$ cat src/rtl/keypad_pkg.sv
// Shared register map and bit layout for the keypad key buffer.
package keypad_pkg;

  // Register offsets inside the keypad window
  localparam logic [11:0] OFF_DATA   = 12'd0;
  localparam logic [11:0] OFF_STATUS = 12'd1;
  localparam logic [11:0] OFF_CTRL   = 12'd2;

  // STATUS bit positions
  localparam int ST_NE      = 0;
  localparam int ST_FULL    = 1;
  localparam int ST_OVF     = 2;
  localparam int ST_CNT_LSB = 8;

  // CTRL bit positions
  localparam int CTRL_FLUSH = 0;

  typedef enum logic [1:0] {
    SEL_NONE,
    SEL_DATA,
    SEL_STATUS,
    SEL_CTRL
  } reg_sel_e;

  // Assemble the STATUS word; unlisted bits stay zero
  function automatic logic [15:0] status_word(input logic ne, input logic full,
                                              input logic ovf, input logic [3:0] cnt);
    logic [15:0] w;
    w                         = '0;
    w[ST_NE]                  = ne;
    w[ST_FULL]                = full;
    w[ST_OVF]                 = ovf;
    w[ST_CNT_LSB +: 4]        = cnt;
    return w;
  endfunction

endpackage

$ cat src/rtl/sync_fifo.sv
// Generic synchronous FIFO: storage, wrapping pointers and an explicit count.
// Flush overrides push and pop; a pop on empty is ignored; a push when full is
// accepted only if a pop frees the slot in the same cycle.
module sync_fifo #(
  parameter int DEPTH = 8,
  parameter int W     = 4
) (
  input  logic         clk,
  input  logic         rst_n,
  input  logic         push,
  input  logic         pop,
  input  logic         flush,
  input  logic [W-1:0] din,
  output logic [W-1:0] dout,
  output logic         full,
  output logic         empty,
  output logic [3:0]   count
);

  localparam int AW = (DEPTH > 1) ? $clog2(DEPTH) : 1;

  logic [AW-1:0] r_wr_ptr;
  logic [AW-1:0] r_rd_ptr;
  logic [3:0]    r_count;
  logic [W-1:0]  r_mem [DEPTH];

  logic w_pop;
  logic w_push;

  assign empty  = (r_count == 4'd0);
  assign full   = (r_count == 4'(DEPTH));
  assign count  = r_count;
  assign w_pop  = pop & ~empty & ~flush;
  assign w_push = push & (~full | w_pop) & ~flush;

  // Empty FIFO reads as zero regardless of stale storage
  assign dout = empty ? '0 : r_mem[r_rd_ptr];

  // Pointer and count bookkeeping; pointers wrap naturally at DEPTH (power of 2)
  always_ff @(posedge clk or negedge rst_n) begin
    if (!rst_n) begin
      r_wr_ptr <= '0;
      r_rd_ptr <= '0;
      r_count  <= 4'd0;
    end else if (flush) begin
      r_wr_ptr <= '0;
      r_rd_ptr <= '0;
      r_count  <= 4'd0;
    end else begin
      if (w_push) r_wr_ptr <= r_wr_ptr + 1'b1;
      if (w_pop)  r_rd_ptr <= r_rd_ptr + 1'b1;
      case ({w_push, w_pop})
        2'b10:   r_count <= r_count + 4'd1;
        2'b01:   r_count <= r_count - 4'd1;
        default: r_count <= r_count;
      endcase
    end
  end

  // Storage write; contents are intentionally not reset
  always_ff @(posedge clk) begin
    if (w_push) r_mem[r_wr_ptr] <= din;
  end

endmodule

$ cat src/rtl/keypad_fifo.sv
// Memory-mapped keypad key buffer: DATA/STATUS/CTRL window around a sync_fifo,
// plus a registered key-available level and a sticky overflow flag.
module keypad_fifo
  import keypad_pkg::*;
#(
  parameter int          DEPTH = 8,
  parameter logic [11:0] BASE  = 12'h900
) (
  input  logic        clk,
  input  logic        rst_n,
  input  logic        key_valid,
  input  logic [3:0]  key_code,
  input  logic [11:0] address,
  input  logic        rd_stb,
  input  logic        wr_stb,
  input  logic [15:0] wdata,
  output logic [15:0] rdata,
  output logic        key_avail,
  output logic        overflow
);

  localparam logic [11:0] A_DATA   = BASE + OFF_DATA;
  localparam logic [11:0] A_STATUS = BASE + OFF_STATUS;
  localparam logic [11:0] A_CTRL   = BASE + OFF_CTRL;

  reg_sel_e    w_sel;
  logic        w_pop;
  logic        w_flush;
  logic        w_stat_rd;
  logic        w_drop;
  logic        w_full;
  logic        w_empty;
  logic [3:0]  w_count;
  logic [3:0]  w_head;
  logic        w_unused;

  logic        r_overflow;
  logic        r_key_avail;

  // Only the flush bit of CTRL carries meaning
  assign w_unused = ^wdata[15:1];

  // Address decode into the register window
  always_comb begin
    w_sel = SEL_NONE;
    if      (address == A_DATA)   w_sel = SEL_DATA;
    else if (address == A_STATUS) w_sel = SEL_STATUS;
    else if (address == A_CTRL)   w_sel = SEL_CTRL;
  end

  assign w_pop     = rd_stb & (w_sel == SEL_DATA);
  assign w_stat_rd = rd_stb & (w_sel == SEL_STATUS);
  assign w_flush   = wr_stb & (w_sel == SEL_CTRL) & wdata[CTRL_FLUSH];
  // When full the FIFO is non-empty, so a DATA read always frees a slot
  assign w_drop    = key_valid & w_full & ~w_pop & ~w_flush;

  sync_fifo #(.DEPTH(DEPTH), .W(4)) u_fifo (
    .clk   (clk),
    .rst_n (rst_n),
    .push  (key_valid),
    .pop   (w_pop),
    .flush (w_flush),
    .din   (key_code),
    .dout  (w_head),
    .full  (w_full),
    .empty (w_empty),
    .count (w_count)
  );

  // Sticky overflow: flush clears, a dropped key sets (beats a STATUS-read clear)
  always_ff @(posedge clk or negedge rst_n) begin
    if (!rst_n)         r_overflow <= 1'b0;
    else if (w_flush)   r_overflow <= 1'b0;
    else if (w_drop)    r_overflow <= 1'b1;
    else if (w_stat_rd) r_overflow <= 1'b0;
  end

  // Key-available tracks the post-edge non-empty state as its own flop
  always_ff @(posedge clk or negedge rst_n) begin
    if (!rst_n)                                 r_key_avail <= 1'b0;
    else if (w_flush)                           r_key_avail <= 1'b0;
    else if (key_valid & (~w_full | w_pop))     r_key_avail <= 1'b1;
    else if (w_pop & (w_count == 4'd1))         r_key_avail <= 1'b0;
  end

  // Read mux; returns pre-update state during a strobed read
  always_comb begin
    rdata = 16'h0000;
    case (w_sel)
      SEL_DATA:   rdata = {12'h000, w_head};
      SEL_STATUS: rdata = status_word(~w_empty, w_full, r_overflow, w_count);
      default:    rdata = 16'h0000;
    endcase
  end

  assign key_avail = r_key_avail;
  assign overflow  = r_overflow;

endmodule

$ cat config.mk
export PLATFORM = ihp-sg13g2
export DESIGN_NAME = keypad_fifo
export DESIGN_NICKNAME = d
export VERILOG_FILES = /design/src/rtl/keypad_pkg.sv /design/src/rtl/sync_fifo.sv /design/src/rtl/keypad_fifo.sv
export SDC_FILE = /design/constraint.sdc
export NUM_CORES = 1
export LEC_CHECK = 0
export ABC_AREA = 0
export BUFFER_PORTS_ARGS = -buffer_cell sg13g2_buf_2
export CORE_ASPECT_RATIO = 1.75
export CORE_UTILIZATION = 50
export CTS_BUF_LIST = sg13g2_buf_2
export CTS_CLUSTER_DIAMETER = 50
export DETAILED_ROUTE_END_ITERATION = 12
export PLACE_DENSITY_LB_ADDON = 0.15
export SLEW_MARGIN = 20
export SYNTH_ARGS = -nofsm -noshare
export SYNTH_HDL_FRONTEND = slang
export SYNTH_HIERARCHICAL = 1
export SYNTH_SLANG_ARGS = --single-unit
$ cat constraint.sdc
create_clock -name clk -period 1.63 [get_ports clk]
set_clock_uncertainty 0.05 [all_clocks]
set_input_delay 0.0815 -clock clk [delete_from_list [all_inputs] [get_ports clk]]
set_output_delay 0.0815 -clock clk [all_outputs]
set_load 0.02 [all_outputs]
== Word-level counts from Yosys, hierarchy flattened ==
Memory sizes are Yosys's and may differ from the RTL's.
Cells that the tools add are included.

* Register bits: 12
* Memory bits (writable): 32
* Bits of input ports: 37
* Output and inout bits: 18
* Logic and storage cells: 64
* Memories kept: 1

* $add $sub $neg: 4
* Equal/unequal tests: 10
* Muxes and demuxes: 19
* Bitwise logic cells: 19
* Reductions and logical operators: 6

{| class="wikitable"
|+ Memories
! memory !! words !! width !! rd ports !! clocked after Yosys merged registers in !! write ports !! line !! text
|-
| u_fifo.r_mem || 8 || 4 || 1 || 0 || 1 || sync_fifo.sv:25 || <nowiki>logic [W-1:0] r_mem [DEPTH];</nowiki>
|}

{| class="wikitable"
|+ Operators by type and width
! operator !! count
|-
| 12-bit == test (second input constant) || 3
|-
| 12-bit one-hot mux with 2 select lines || 1
|-
| 1-bit AND || 13
|-
| 3-bit two-way mux || 4
|-
| 3-bit nonzero test || 3
|-
| 1-bit two-way mux || 8
|-
| 4-bit two-way mux || 2
|-
| 4-bit one-hot mux with 2 select lines || 1
|-
| 3-bit by 1-bit adder with 3-bit output (second input constant) || 2
|-
| 2-bit == test (second input constant) || 3
|-
| 2-bit two-way mux || 3
|-
| 4-bit by 1-bit adder with 4-bit output (second input constant) || 1
|-
| 2-bit by 1-bit == test with 1-bit output (second input constant) || 2
|-
| 4-bit by 1-bit == test with 1-bit output (second input constant) || 1
|-
| 4-bit == test (second input constant) || 1
|-
| 4-bit zero test || 1
|-
| 1-bit NOT || 4
|-
| 2-bit nonzero test || 2
|-
| 4-bit by 1-bit subtractor with 4-bit output (second input constant) || 1
|-
| 1-bit OR || 2
|}

== Depth between registers and ports, before layout ==
Gate-level depths: netlist of the first run.

* Depth after elaboration: 15
* Mapped depth: 8

== By module ==
Netlist of the first run, hierarchy kept.

{| class="wikitable"
|+ Modules (own cells, without submodules)
! module !! times used !! cells an instance !! area an instance (µm²) !! sequential area each (µm²)
|-
| sync_fifo || 1 || 189 || 4004.4 || 2057.5
|-
| keypad_fifo || 1 || 57 || 595.1 || 98.0
|}

== Worst setup path after synthesis of the first run ==
Ideal clock, no wire load.

* Path type: in2reg
* Start: input port address[8]
* End: memory u_fifo.r_mem[1][0]
* Setup time: 0.122 ns
* Arrival time: 1.161 ns
* Data required time: 1.458 ns
* Slack: 0.298 ns
* Stages on the path: 8
* Path buffers: 1
* Cell sequence: nor2b_1 -> and4_1 -> and2_1 -> nor2b_1 -> a21oi_2 -> and4_1 -> buf_1 -> mux2_1

* Elaborated cells on any way between the ends: 19
* Classes of those cells: eq/ne: 5; mux: 5; bitwise: 9

{| class="wikitable"
|+ RTL lines
! what !! line !! text
|-
| start: declaration || keypad_fifo.sv:13 || <nowiki>input logic [11:0] address,</nowiki>
|-
| 12-bit == test || keypad_fifo.sv:48 || <nowiki>else if (address == A_CTRL) w_sel = SEL_CTRL;</nowiki>
|-
| 2-bit two-way mux || keypad_fifo.sv:48 ||
|-
| 2-bit two-way mux || keypad_fifo.sv:47 || <nowiki>else if (address == A_STATUS) w_sel = SEL_STATUS;</nowiki>
|-
| 2-bit two-way mux * || keypad_fifo.sv:46 || <nowiki>if (address == A_DATA) w_sel = SEL_DATA;</nowiki>
|-
| 2-bit by 1-bit == test with 1-bit output * || keypad_fifo.sv:51 || <nowiki>assign w_pop = rd_stb & (w_sel == SEL_DATA);</nowiki>
|-
| 1-bit AND * || keypad_fifo.sv:51 ||
|-
| via w_pop || keypad_fifo.sv:27 || <nowiki>logic w_pop;</nowiki>
|-
| 1-bit AND * (2 in series) || sync_fifo.sv:33 || <nowiki>assign w_pop = pop & ~empty & ~flush;</nowiki>
|-
| 1-bit OR * || sync_fifo.sv:34 || <nowiki>assign w_push = push & (~full | w_pop) & ~flush;</nowiki>
|-
| 1-bit AND * (2 in series) || sync_fifo.sv:34 ||
|-
| 1-bit two-way mux * || sync_fifo.sv:62 || <nowiki>if (w_push) r_mem[r_wr_ptr] <= din;</nowiki>
|-
| 1-bit two-way mux (not written as such) * || sync_fifo.sv:62 ||
|-
| end: declaration || sync_fifo.sv:25 ||
|}

Mark *: on every way through the listed nets, which the timed path passes. The rest lies on a longest branch.

== Worst setup path in the final report of the first run ==
* Start: input port rd_stb
* End: register u_fifo.r_count[1], in the netlist u_fifo/count[1]

* Longest elaborated chain between the ends: 9
* Elaborated cells on any way between the ends: 11
* Classes of those cells: eq/ne: 2; mux: 2; bitwise: 6; reduce/logical: 1

{| class="wikitable"
|+ Ends and longest elaborated chain
! what !! line !! text
|-
| start: declaration || keypad_fifo.sv:14 || <nowiki>input logic rd_stb,</nowiki>
|-
| 1-bit AND * || keypad_fifo.sv:51 ||
|-
| via w_pop || keypad_fifo.sv:27 ||
|-
| 1-bit AND * (2 in series) || sync_fifo.sv:33 ||
|-
| 1-bit OR || sync_fifo.sv:34 ||
|-
| 1-bit AND (2 in series) || sync_fifo.sv:34 ||
|-
| 2-bit by 1-bit == test with 1-bit output / 2-bit == test (equally long branches) || sync_fifo.sv:52 || <nowiki>case ({w_push, w_pop})</nowiki>
|-
| 4-bit one-hot mux with 2 select lines || sync_fifo.sv:52 ||
|-
| 4-bit two-way mux || sync_fifo.sv:45 || <nowiki>end else if (flush) begin</nowiki>
|-
| end signal: assignment || sync_fifo.sv:53 || <nowiki>2'b10: r_count <= r_count + 4'd1;</nowiki>
|-
| end signal: assignment || sync_fifo.sv:54 || <nowiki>2'b01: r_count <= r_count - 4'd1;</nowiki>
|-
| end signal: assignment || sync_fifo.sv:55 || <nowiki>default: r_count <= r_count;</nowiki>
|-
| end: declaration || sync_fifo.sv:24 || <nowiki>logic [3:0] r_count;</nowiki>
|}

Marked as above.
A chain may end at the register's enable or synchronous reset.

==> out/metrics.yaml, run 1 <==
routed-via-count: 1987
drcViolationCount: 0
die_h_um: 162
ios: 55
io_buffers: 31
powerDensity_nw_per_um2: 669
cp.required_ns: 1.70
tns_ns: 0
switchingPower_mw: 0.835
grt_max_degree: 9
core_sq_um: 8980
maxSlewHeadroom_pct: 87.2
final_hold_viol_count: 0
htree_levels: 3
r2r_end: "u_fifo/r_mem[0][0]"
reg2reg_from: "u_fifo/count[0]"
synth_area_leaders: "dfrbpq_1 47%, mux2_1 13%, mux4_1 6.6%, nor2_1 3.2%, buf_1 2.5%"
area_growth_pct: 16.5
p_int_mw: 2.75
antenna_cells: 0
max-vdd-ir-drop_mv: 6.48
crit_end: "u_fifo/count[1]"
utilization_pct: 59.7
worstSetupEndpointType: "flip-flop"
yosysWarnings: 4
layout.nets: 372
wl_per_cell_um: 24.8
cap_violations: 0
drv_slew: 0
clock_sinks: 44
pwr-share-seq_pct: 64.3
use_metal2_pct: 20.0
layout.cells.non_filler: 337
grt_first_pass_wirelength_um: 12900
synthesis.area_sq_um: 4600
grt_pass1_vias: 1972
ys.flop_type: "dfrbpq_1"
die_w_um: 108
use_metal3_pct: 8.28
cts_buffers: 9
min_path_type: "in -> reg"
drv_fanout: 0
worst_slew_pin_slew_ns: 0.320
finalCritPeriodShare_pct: 91.9
cp.arrival_ns: 1.57
gp_congestion: 0.470
clock_path_buffers: 2
initial_core_util_pct: 51.2
netlist_instances: 246
power_mw: 3.58
rsz0062_at_grt: "no"
cts_root_buf: "buf_2"
vias_per_cell: 5.90
leakage_nw: 248
dr.pass1.iters: 4
status: "completed"
setup_violations: 0
dieArea_sq_um: 17400
finalWirelength_um: 8360
cts_tree: "done"
rrSetupSlack_ns: 0.38
clk_pin_slew_ns: 0.06
worstSetupStartpoint: "rd_stb"
clock_latency_ns: 0.26
final_area_sq_um: 5360
path_class: "in -> reg"
grt-ovfl-total: 0
period_minus_slack_ns: 1.50
place_inst: 316
row_count: 33
placed_area_sq_um: 5120
sw_frac_of_total_pct: 23.3
use_metal4_pct: 0.802
place_hpwl_um: 6490
antenna_found_initial: 0
worstPathMaxFanout: 8
grtUsageTotal_pct: 6.95
fmax_mhz: 668
synth_cell_types: 35
synth_top_area_share_pct: 46.9
yosysMostFrequentCell: "dfrbpq_1"
drive_gt1_share_pct: 15.4
synth.avg_cell_area_sq_um: 18.7
yosysSeqAreaShare_pct: 46.9
drt_iter0_drc: 129
top_usage_layer: "Metal2"
taps: 0
comb_power_share_pct: 25.9
yosys-top-cells-count: "44 x dfrbpq_1, 34 x mux2_1, 20 x nor2_1, 16 x buf_1"
synth_top_area_cell: "dfrbpq_1"
ant_nets: 0
ys_ff_latch: 44
start_kind: "input pin"
r2r_cells: 4
p_clk_share_pct: 9.8
## stage by stage
step                      hold slack [ns]  setup WS, ns
final                              0.0828         0.132
after global routing               0.0641        0.0108
after detailed placement            0.243        0.0406
after global placement              0.243        0.0611
after CTS                         0.00185        0.0614
after floorplan                     0.129         0.298
## layout make-up
type / count / area [sq um]
Multi-Input combinational cell: 169 / 2180
Clock inverter: 4 / 21.8
Tie cell: 40 / 290
Sequential cell: 44 / 2160
Timing Repair Buffer: 61 / 572
Clock buffer: 9 / 81.6
Fill cell: 492 / 3620
Inverter: 10 / 56.2
## sequential cells by signal (all words and copies together), names as in the netlist
name / flops
u_fifo/r_mem: 32
u_fifo/r_wr_ptr: 3
overflow: 1
key_avail: 1
u_fifo/r_rd_ptr: 3
u_fifo/count: 4
## cells by family after synthesis
family          synth area share (%)
compound gates                  4.69
flops                           46.9
xor+xnor                        1.58
mux                             20.0
simple gates                    21.0
other cells                    0.316
buf+inv                         5.52
## worst max-delay path, cell delays in order
cell,delay (ns)
dlygate4sd3_1,0.35
buf_2,0.08
and4_1,0.18
and2_1,0.12
buf_1,0.15
buf_1,0.20
a221oi_1,0.14
o21ai_1,0.16
nand3_1,0.11
## layout by cell type (no fill, tap or decap)
cell type	count
a21o_1	1
a21oi_1	11
a21oi_2	1
a221oi_1	3
and2_1	10
and3_1	4
and4_1	4
buf_1	21
buf_2	41
buf_4	1
dfrbpq_1	41
dfrbpq_2	3
dlygate4sd3_1	7
inv_1	13
inv_2	1
mux2_1	34
mux4_1	8
nand2_1	12
nand2b_1	12
nand3_1	6
nand3b_1	2
nand4_1	7
nor2_1	20
nor2_2	2
nor2b_1	8
nor3_1	4
nor3_2	1
nor4_1	4
nor4_2	1
o21ai_1	5
or3_1	1
or3_2	1
or4_1	2
tiehi	32
tielo	8
xnor2_1	2
xor2_1	3
## per-layer routing
| layer | wire, um | vias to the layer above | share of wire [%] |
|---|---|---|---|
| Metal5 | 0 | - | 0 |
| Metal2 | 4970 | 878 | 59 |
| Metal4 | 440 | 0 | 5.3 |
| Metal1 | - | 1046 | - |
| Metal3 | 2950 | 63 | 35 |
## power groups by stage
stage	registers (mW)	logic [mW]	clock network, mW
global placement	2.32	0.885	0
global route	2.34	1.03	0.407
floorplan	2.25	0.793	0
finish	2.31	0.929	0.350
detailed placement	2.33	0.902	0
CTS	2.30	0.915	0.362
## worst min-delay path by stage
stage | start | slack, ns | depth (start not counted) | to
floorplan | rst_n | 0.13 | 0 | key_avail
global placement | rst_n | 0.24 | 1 | u_fifo/count[0]
detailed placement | rst_n | 0.24 | 1 | u_fifo/count[2]
CTS | key_valid | 0.002 | 3 | u_fifo/count[3]
global route | address[1] | 0.06 | 3 | overflow
finish | address[1] | 0.08 | 3 | overflow
## repair_timing
action	4_1_cts	5_1_grt
pin swaps	0	1
hold buffers	2	5
setup endpoints to repair	2	8
resized for setup	1	3
setup buffers	0	1
hold endpoints to repair	5	14
No activity file was read; power rests on OpenSTA's default activity.
==> inputs of run 2 (changes only) <==
--- a/config.mk
+++ b/config.mk
@@ -8,7 +8,7 @@
 export ABC_AREA = 0
 export BUFFER_PORTS_ARGS = -buffer_cell sg13g2_buf_2
 export CORE_ASPECT_RATIO = 1.75
-export CORE_UTILIZATION = 50
+export CORE_UTILIZATION = 23
 export CTS_BUF_LIST = sg13g2_buf_2
 export CTS_CLUSTER_DIAMETER = 50
 export DETAILED_ROUTE_END_ITERATION = 12
==> run 2 against run 1 <==
Power grew 1.3%. Die area grew 81%. Count of clock-buffer cells in the layout is the same. First-iteration DRC count shrank 37%. Routed wire length grew 17%. Sequential power is essentially flat. Core utilization shrank 32 points.
==> out/metrics.yaml, run 2 (same netlist as run 1, synthesis figures left out) <==
antenna_found_initial: 0  # unchanged
status: "completed"  # unchanged
drcViolationCount: 0  # unchanged
top_register: "u_fifo/r_mem"  # unchanged
clock_latency_ns: 0.27  # was 0.26 ns
clock_path_buffers: 2  # unchanged
final_common_cell: "buf_2"
start_kind: "input pin"  # unchanged
nFillCells: 1373  # was 492
period_minus_slack_ns: 1.52  # was 1.50 ns
grtUsageTotal_pct: 4.43  # was 6.95%
max-vdd-ir-drop_mv: 2.11  # was 6.48 mV
grt_pass1_vias: 2061  # was 1972
layout.nets: 374  # was 372
grt_max_degree: 9  # unchanged
p_clk_share_pct: 10.2  # was 9.8%
setup_violations: 0  # unchanged
dp_slack_ns: -0.0299  # was 0.0406 ns
vias_per_cell: 5.76  # was 5.90
pwr-share-seq_pct: 64.1  # was 64.3%
min_path_type: "in -> reg"  # unchanged
htree_levels: 3  # unchanged
die_h_um: 222  # was 162 um
ios: 55  # unchanged
hp-start: "address[11]"  # was address[1]
routed-via-count: 1954  # was 1987
powerDensity_nw_per_um2: 670  # was 669 nW/um^2
drt_iter0_drc: 81  # was 129
initial_core_util_pct: 23.3  # was 51.2%
grt_first_pass_wirelength_um: 14800  # was 12900 um
leakage_nw: 909  # was 248 nW
place_hpwl_um: 7890  # was 6490 um
grt-ovfl-total: 0  # unchanged
rrSetupSlack_ns: 0.36  # was 0.38 ns
cp.arrival_ns: 1.61  # was 1.57 ns
drv_fanout: 0  # unchanged
r2r_end: "u_fifo/r_mem[7][1]"  # was u_fifo/r_mem[0][0]
cts_buffers: 9  # unchanged
worstSetupEndpointType: "flip-flop"  # unchanged
dr.pass1.iters: 4  # unchanged
whs_path_depth: 4  # was 3
finalWirelength_um: 9780  # was 8360 um
die_w_um: 142  # was 108 um
r2r_cells: 4  # unchanged
switchingPower_mw: 0.860  # was 0.835 mW
clk_pin_slew_ns: 0.08  # was 0.06 ns
fmax_mhz: 660  # was 668 MHz
sw_frac_of_total_pct: 23.7  # was 23.3%
io_buffers: 31  # unchanged
rsz0062_at_grt: "no"  # unchanged
drv_slew: 0  # unchanged
cts_tree: "done"  # unchanged
row_count: 49  # was 33
cap_violations: 0  # unchanged
core_sq_um: 19700  # was 8980 sq um
drive_gt1_share_pct: 16.8  # was 15.4%
final.setup.worst_slack_ns: 0.114  # was 0.132 ns
comb_power_share_pct: 25.7  # was 25.9%
cp.required_ns: 1.73  # was 1.70 ns
path_class: "in -> reg"  # unchanged
reg2reg_from: "u_fifo/count[3]"  # was u_fifo/count[0]
dieArea_sq_um: 31500  # was 17400 sq um
min_to: "key_avail"  # was overflow
gp_congestion: 0.450  # was 0.470
ant_nets: 0  # unchanged
taps: 0  # unchanged
worstPathMaxFanout: 4  # was 8
layout_common_cells: "40 x buf_2, 38 x dfrbpq_1, 34 x mux2_1"  # was 41 x buf_2, 41 x dfrbpq_1, 34 x mux2_1
antenna_cells: 0  # unchanged
placed_area_sq_um: 5170  # was 5120 sq um
worst_slew_pin_slew_ns: 0.425  # was 0.320 ns
final_area_sq_um: 5420  # was 5360 sq um
tns_ns: 0  # unchanged
finalCritPeriodShare_pct: 93.0  # was 91.9%
clock_sinks: 44  # unchanged
maxSlewHeadroom_pct: 83.1  # was 87.2%
final_hold_viol_count: 0  # unchanged
p_int_mw: 2.77  # was 2.75 mW
cts_root_buf: "buf_2"  # unchanged
wl_per_cell_um: 28.9  # was 24.8 um
largest_reg_flops: 32  # unchanged
area_growth_pct: 17.8  # was 16.5%
[run 2: cell types whose count changed in the layout (fill, tap and decap cells not counted)]
cell,delta
dfrbpq_1,-3
dfrbpq_2,+3
buf_8,+2
buf_2,-1
buf_4,+1
[run 2: how the worst max path moves through the flow]
stage	from	to	cells past startpoint	slack, ns
floorplan	address[8]	u_fifo/r_mem[1][0]	8	0.30
global placement	address[8]	u_fifo/r_mem[5][3]	8	-0.03
detailed placement	address[8]	u_fifo/r_mem[5][1]	8	-0.03
CTS	u_fifo/r_rd_ptr[2]	rdata[2]	7	0.03
global route	rd_stb	u_fifo/r_mem[7][1]	8	0.009
finish	rd_stb	u_fifo/r_mem[7][1]	8	0.11
[run 2: worst max-delay path: stages]
cell	delay (ns)
dlygate4sd3_1	0.35
buf_2	0.08
and4_1	0.18
and2_1	0.12
nor2b_1	0.07
a21oi_2	0.12
nand4_1	0.39
mux2_1	0.22
[run 2: routing by layer]
metal / routed length [um] / global-route usage (%) / vias up
Metal5: 0 / 0 / -
Metal4: 126 / 0 / 0
Metal3: 3710 / 5.87 / 22
Metal2: 5950 / 12.6 / 881
Metal1: - / - / 1051
[run 2: power by group through the flow]
stage / logic, mW / registers, mW / clock network (mW)
2_1_floorplan: 0.793 / 2.25 / 0
3_3_place_gp: 0.913 / 2.37 / 0
3_5_place_dp: 0.915 / 2.36 / 0
4_1_cts: 0.931 / 2.33 / 0.381
5_1_grt: 1.02 / 2.38 / 0.426
6_report: 0.931 / 2.33 / 0.370
[run 2: layout make-up]
type / count / area [sq um] / share of cell area, %
multi-input combinational: 169 / 2180 / 40.2
sequential: 44 / 2170 / 40.0
timing repair buffer: 63 / 624 / 11.5
inverter: 10 / 56.2 / 1.04
tie: 40 / 290 / 5.36
clock buffer: 9 / 81.6 / 1.51
clock inverter: 4 / 21.8 / 0.402
[run 2: stage by stage]
stage	total power, mW	util (%)	instances	hold WS [ns]
2_1_floorplan	3.04	-	284	0.129
3_3_place_gp	3.28	26.2	318	0.254
3_5_place_dp	3.28	26.2	318	0.256
4_1_cts	3.64	27.0	335	0.00661
5_1_grt	3.82	27.4	339	0.0417
6_report	3.63	27.4	339	0.0586
[run 2: what timing repair did]
item	4_1_cts	5_1_grt
gates resized for setup	0	7
endpoints found under the setup margin	0	7
endpoints found under the hold margin	8	19
setup buffers	0	1
hold buffers	4	3
==> inputs of run 3 (changes only) <==
--- a/config.mk
+++ b/config.mk
@@ -5,7 +5,7 @@
 export SDC_FILE = /design/constraint.sdc
 export NUM_CORES = 1
 export LEC_CHECK = 0
-export ABC_AREA = 0
+export ABC_AREA = 1
 export BUFFER_PORTS_ARGS = -buffer_cell sg13g2_buf_2
 export CORE_ASPECT_RATIO = 1.75
 export CORE_UTILIZATION = 23
==> run 3 against run 2 <==
Synthesized area shrank 4.0%. Die area shrank 3.2%. Core utilization grew 0.62 points. Critical path depth is the same. Fmax grew 4.0%. Worst hold slack lost 0.0058 ns. Design area shrank 2.1%. First-iteration DRC count grew 47%. Sequential power shrank 6%. Flip-flop and latch count is the same. Count of clock-buffer cells in the layout is the same.
==> out/metrics.yaml, run 3 <==
status: "completed"  # unchanged
antenna_found_initial: 0  # unchanged
die_h_um: 218  # was 222 um
worstPathMaxFanout: 8  # was 4
cts_root_buf: "buf_2"  # unchanged
synth_top_area_share_pct: 48.8  # was 46.9%
yosysMostFrequentCell: "nand2_1"  # was dfrbpq_1
gp_congestion: 0.536  # was 0.450
setup_violations: 0  # unchanged
drive_gt1_share_pct: 17.7  # was 16.8%
cp.arrival_ns: 1.33  # was 1.61 ns
synth_top_area_cell: "dfrbpq_1"  # unchanged
final_hold_viol_count: 0  # unchanged
dr.pass1.iters: 4  # unchanged
leakage_nw: 860  # was 909 nW
placed_area_sq_um: 5060  # was 5170 sq um
drcViolationCount: 0  # unchanged
period_minus_slack_ns: 1.46  # was 1.52 ns
initial_core_util_pct: 23.4  # was 23.3%
path_class: "reg -> out"  # was in -> reg
layout_common_cells: "64 x nand2_1, 53 x o21ai_1, 44 x inv_1"  # was 40 x buf_2, 38 x dfrbpq_1, 34 x mux2_1
final_area_sq_um: 5300  # was 5420 sq um
top_register: "u_fifo/r_mem"  # unchanged
wl_per_cell_um: 23.8  # was 28.9 um
start_kind: "flip-flop"  # was input pin
nFillCells: 1336  # was 1373
min_path_type: "in -> reg"  # unchanged
drt_iter0_drc: 119  # was 81
ys.flop_type: "dfrbpq_1"  # unchanged
row_count: 48  # was 49
ios: 55  # unchanged
max-vdd-ir-drop_mv: 4.97  # was 2.11 mV
ys_ff_latch: 44  # unchanged
ant_nets: 0  # unchanged
die_w_um: 140  # was 142 um
htree_levels: 3  # unchanged
largest_reg_flops: 32  # unchanged
powerDensity_nw_per_um2: 648  # was 670 nW/um^2
clk_pin_slew_ns: 0.07  # was 0.08 ns
finalCritPeriodShare_pct: 89.4  # was 93.0%
grt_max_degree: 9  # unchanged
cts_buffers: 9  # unchanged
cp.required_ns: 1.50  # was 1.73 ns
clock_path_buffers: 2  # unchanged
vias_per_cell: 5.50  # was 5.76
clock_sinks: 44  # unchanged
grt_first_pass_wirelength_um: 14900  # was 14800 um
cts_tree: "done"  # unchanged
antenna_cells: 0  # unchanged
routed-via-count: 2273  # was 1954
synth_cell_types: 25  # was 35
grt-ovfl-total: 0  # unchanged
io_buffers: 31  # unchanged
dieArea_sq_um: 30500  # was 31500 sq um
cap_violations: 0  # unchanged
synth.avg_cell_area_sq_um: 13.9  # was 18.7 sq um
yosysWarnings: 4  # unchanged
clock_latency_ns: 0.28  # was 0.27 ns
area_growth_pct: 20.1  # was 17.8%
taps: 0  # unchanged
netlist_instances: 318  # was 246
maxSlewHeadroom_pct: 88.4  # was 83.1%
worst_slew_pin_slew_ns: 0.292  # was 0.425 ns
synthesis.area_sq_um: 4420  # was 4600 sq um
grtUsageTotal_pct: 4.62  # was 4.43%
tns_ns: 0  # unchanged
worstSetupEndpointType: "primary output"  # was flip-flop
grt_pass1_vias: 2248  # was 2061
place_hpwl_um: 7910  # was 7890 um
final_common_cell: "nand2_1"  # was buf_2
drv_slew: 0  # unchanged
fmax_mhz: 686  # was 660 MHz
yosysSeqAreaShare_pct: 48.8  # was 46.9%
synth_area_leaders: "dfrbpq_1 49%, o21ai_1 11%, nand2_1 11%, inv_1 5.1%, a21oi_1 4.9%"  # was dfrbpq_1 47%, mux2_1 13%, mux4_1 6.6%, nor2_1 3.2%, buf_1 2.5%
finalWirelength_um: 9850  # was 9780 um
layout.nets: 448  # was 374
yosys-top-cells-count: "64 x nand2_1, 53 x o21ai_1, 44 x dfrbpq_1, 41 x inv_1, 24 x a21oi_1"  # was 44 x dfrbpq_1, 34 x mux2_1, 20 x nor2_1, 16 x buf_1
rsz0062_at_grt: "no"  # unchanged
drv_fanout: 0  # unchanged
core_sq_um: 18900  # was 19700 sq um
==> run 3: changes by cell type in the layout (fill, tap and decap cells not counted), moves of 5 or more <==
cell,before,now
o21ai_1,5,53
dfrbpq_1,38,43
nand2_1,12,64
nand2b_1,12,3
dfrbpq_2,6,1
nor2_2,2,8
nand3_1,6,12
a21oi_1,11,23
buf_1,21,12
mux4_1,8,0
nand2_2,0,5
inv_1,13,44
mux2_1,34,0
and2_1,10,0
==> run 3: per-layer routing <==
metal | vias up | GRT usage, % | wire, um | part of all wire, %
Metal4 | 0 | 0 | 232 | 2.4
Metal5 | - | 0 | 0 | 0
Metal3 | 34 | 6.15 | 3720 | 38
Metal2 | 1031 | 13.2 | 5890 | 60
Metal1 | 1208 | - | - | -
==> run 3: repair_timing <==
item,CTS,global route
hold endpoints to repair,18,0
setup endpoints to repair,1,4
setup buffers,0,1
pin swaps,0,1
cloned,0,0
resized for setup,2,7
hold buffers,6,0
==> run 3: final timing paths <==
check | start | end | slack, ns | cells past startpoint
setup / recovery | u_fifo/r_rd_ptr[0] | rdata[2] | 0.17 | 8
hold / removal | rd_stb | overflow | 0.05 | 4
setup reg to reg | u_fifo/count[0] | u_fifo/count[2] | 0.32 | 9
hold reg to reg | u_fifo/r_mem[6][0] | u_fifo/r_mem[6][0] | 0.25 | 2
max in group asynchronous | rst_n | overflow | 0.91 | 3
min in group asynchronous | rst_n | u_fifo/r_wr_ptr[2] | 0.35 | 2
==> run 3: area by class of cell <==
type | count | area, sq um | share of cell area, %
inverter | 44 | 247 | 4.65
multi-input combinational | 215 | 1910 | 36.0
timing repair buffer | 57 | 595 | 11.2
tie | 40 | 290 | 5.47
sequential | 44 | 2160 | 40.7
clock inverter | 4 | 21.8 | 0.411
clock buffer | 9 | 81.6 | 1.54
==> run 3: power breakdown <==
part / total [mW] / internal, mW / switching [mW]
clock network: 0.371 / 0.117 / 0.253
logic: 0.861 / 0.349 / 0.512
registers: 2.20 / 2.05 / 0.152
total: 3.44 / 2.52 / 0.917
==> run 3: kinds of logic after synthesis <==
| family | synth area share, % |
|---|---|
| AO/OA/AOI/OAI | 16.3 |
| XOR/XNOR | 0.986 |
| buffers and inverters | 7.72 |
| flip-flops | 48.8 |
| other | 0.329 |
| AND/OR/NAND/NOR | 25.8 |
==> run 3: through the flow <==
stage / worst slack, ns / hold WS [ns] / cells / power [mW] / utilization, %
3_5_place_dp: 0.00696 / 0.228 / 393 / 3.09 / 26.8
6_report: 0.173 / 0.0528 / 413 / 3.44 / 28.1
2_1_floorplan: 0.184 / 0.129 / 356 / 2.82 / -
5_1_grt: 0.00290 / 0.0233 / 413 / 3.65 / 28.1
3_3_place_gp: 0.0374 / 0.221 / 393 / 3.08 / 26.8
4_1_cts: 0.0500 / 0.0343 / 412 / 3.47 / 27.9
==> run 3: worst max-delay path, stage by stage (launching register included) <==
cell	delay (ns)
dfrbpq_1	0.25
buf_4	0.15
a21oi_1	0.04
o21ai_1	0.06
nand3_1	0.13
a21oi_1	0.13
inv_1	0.05
o21ai_1	0.10
buf_2	0.13
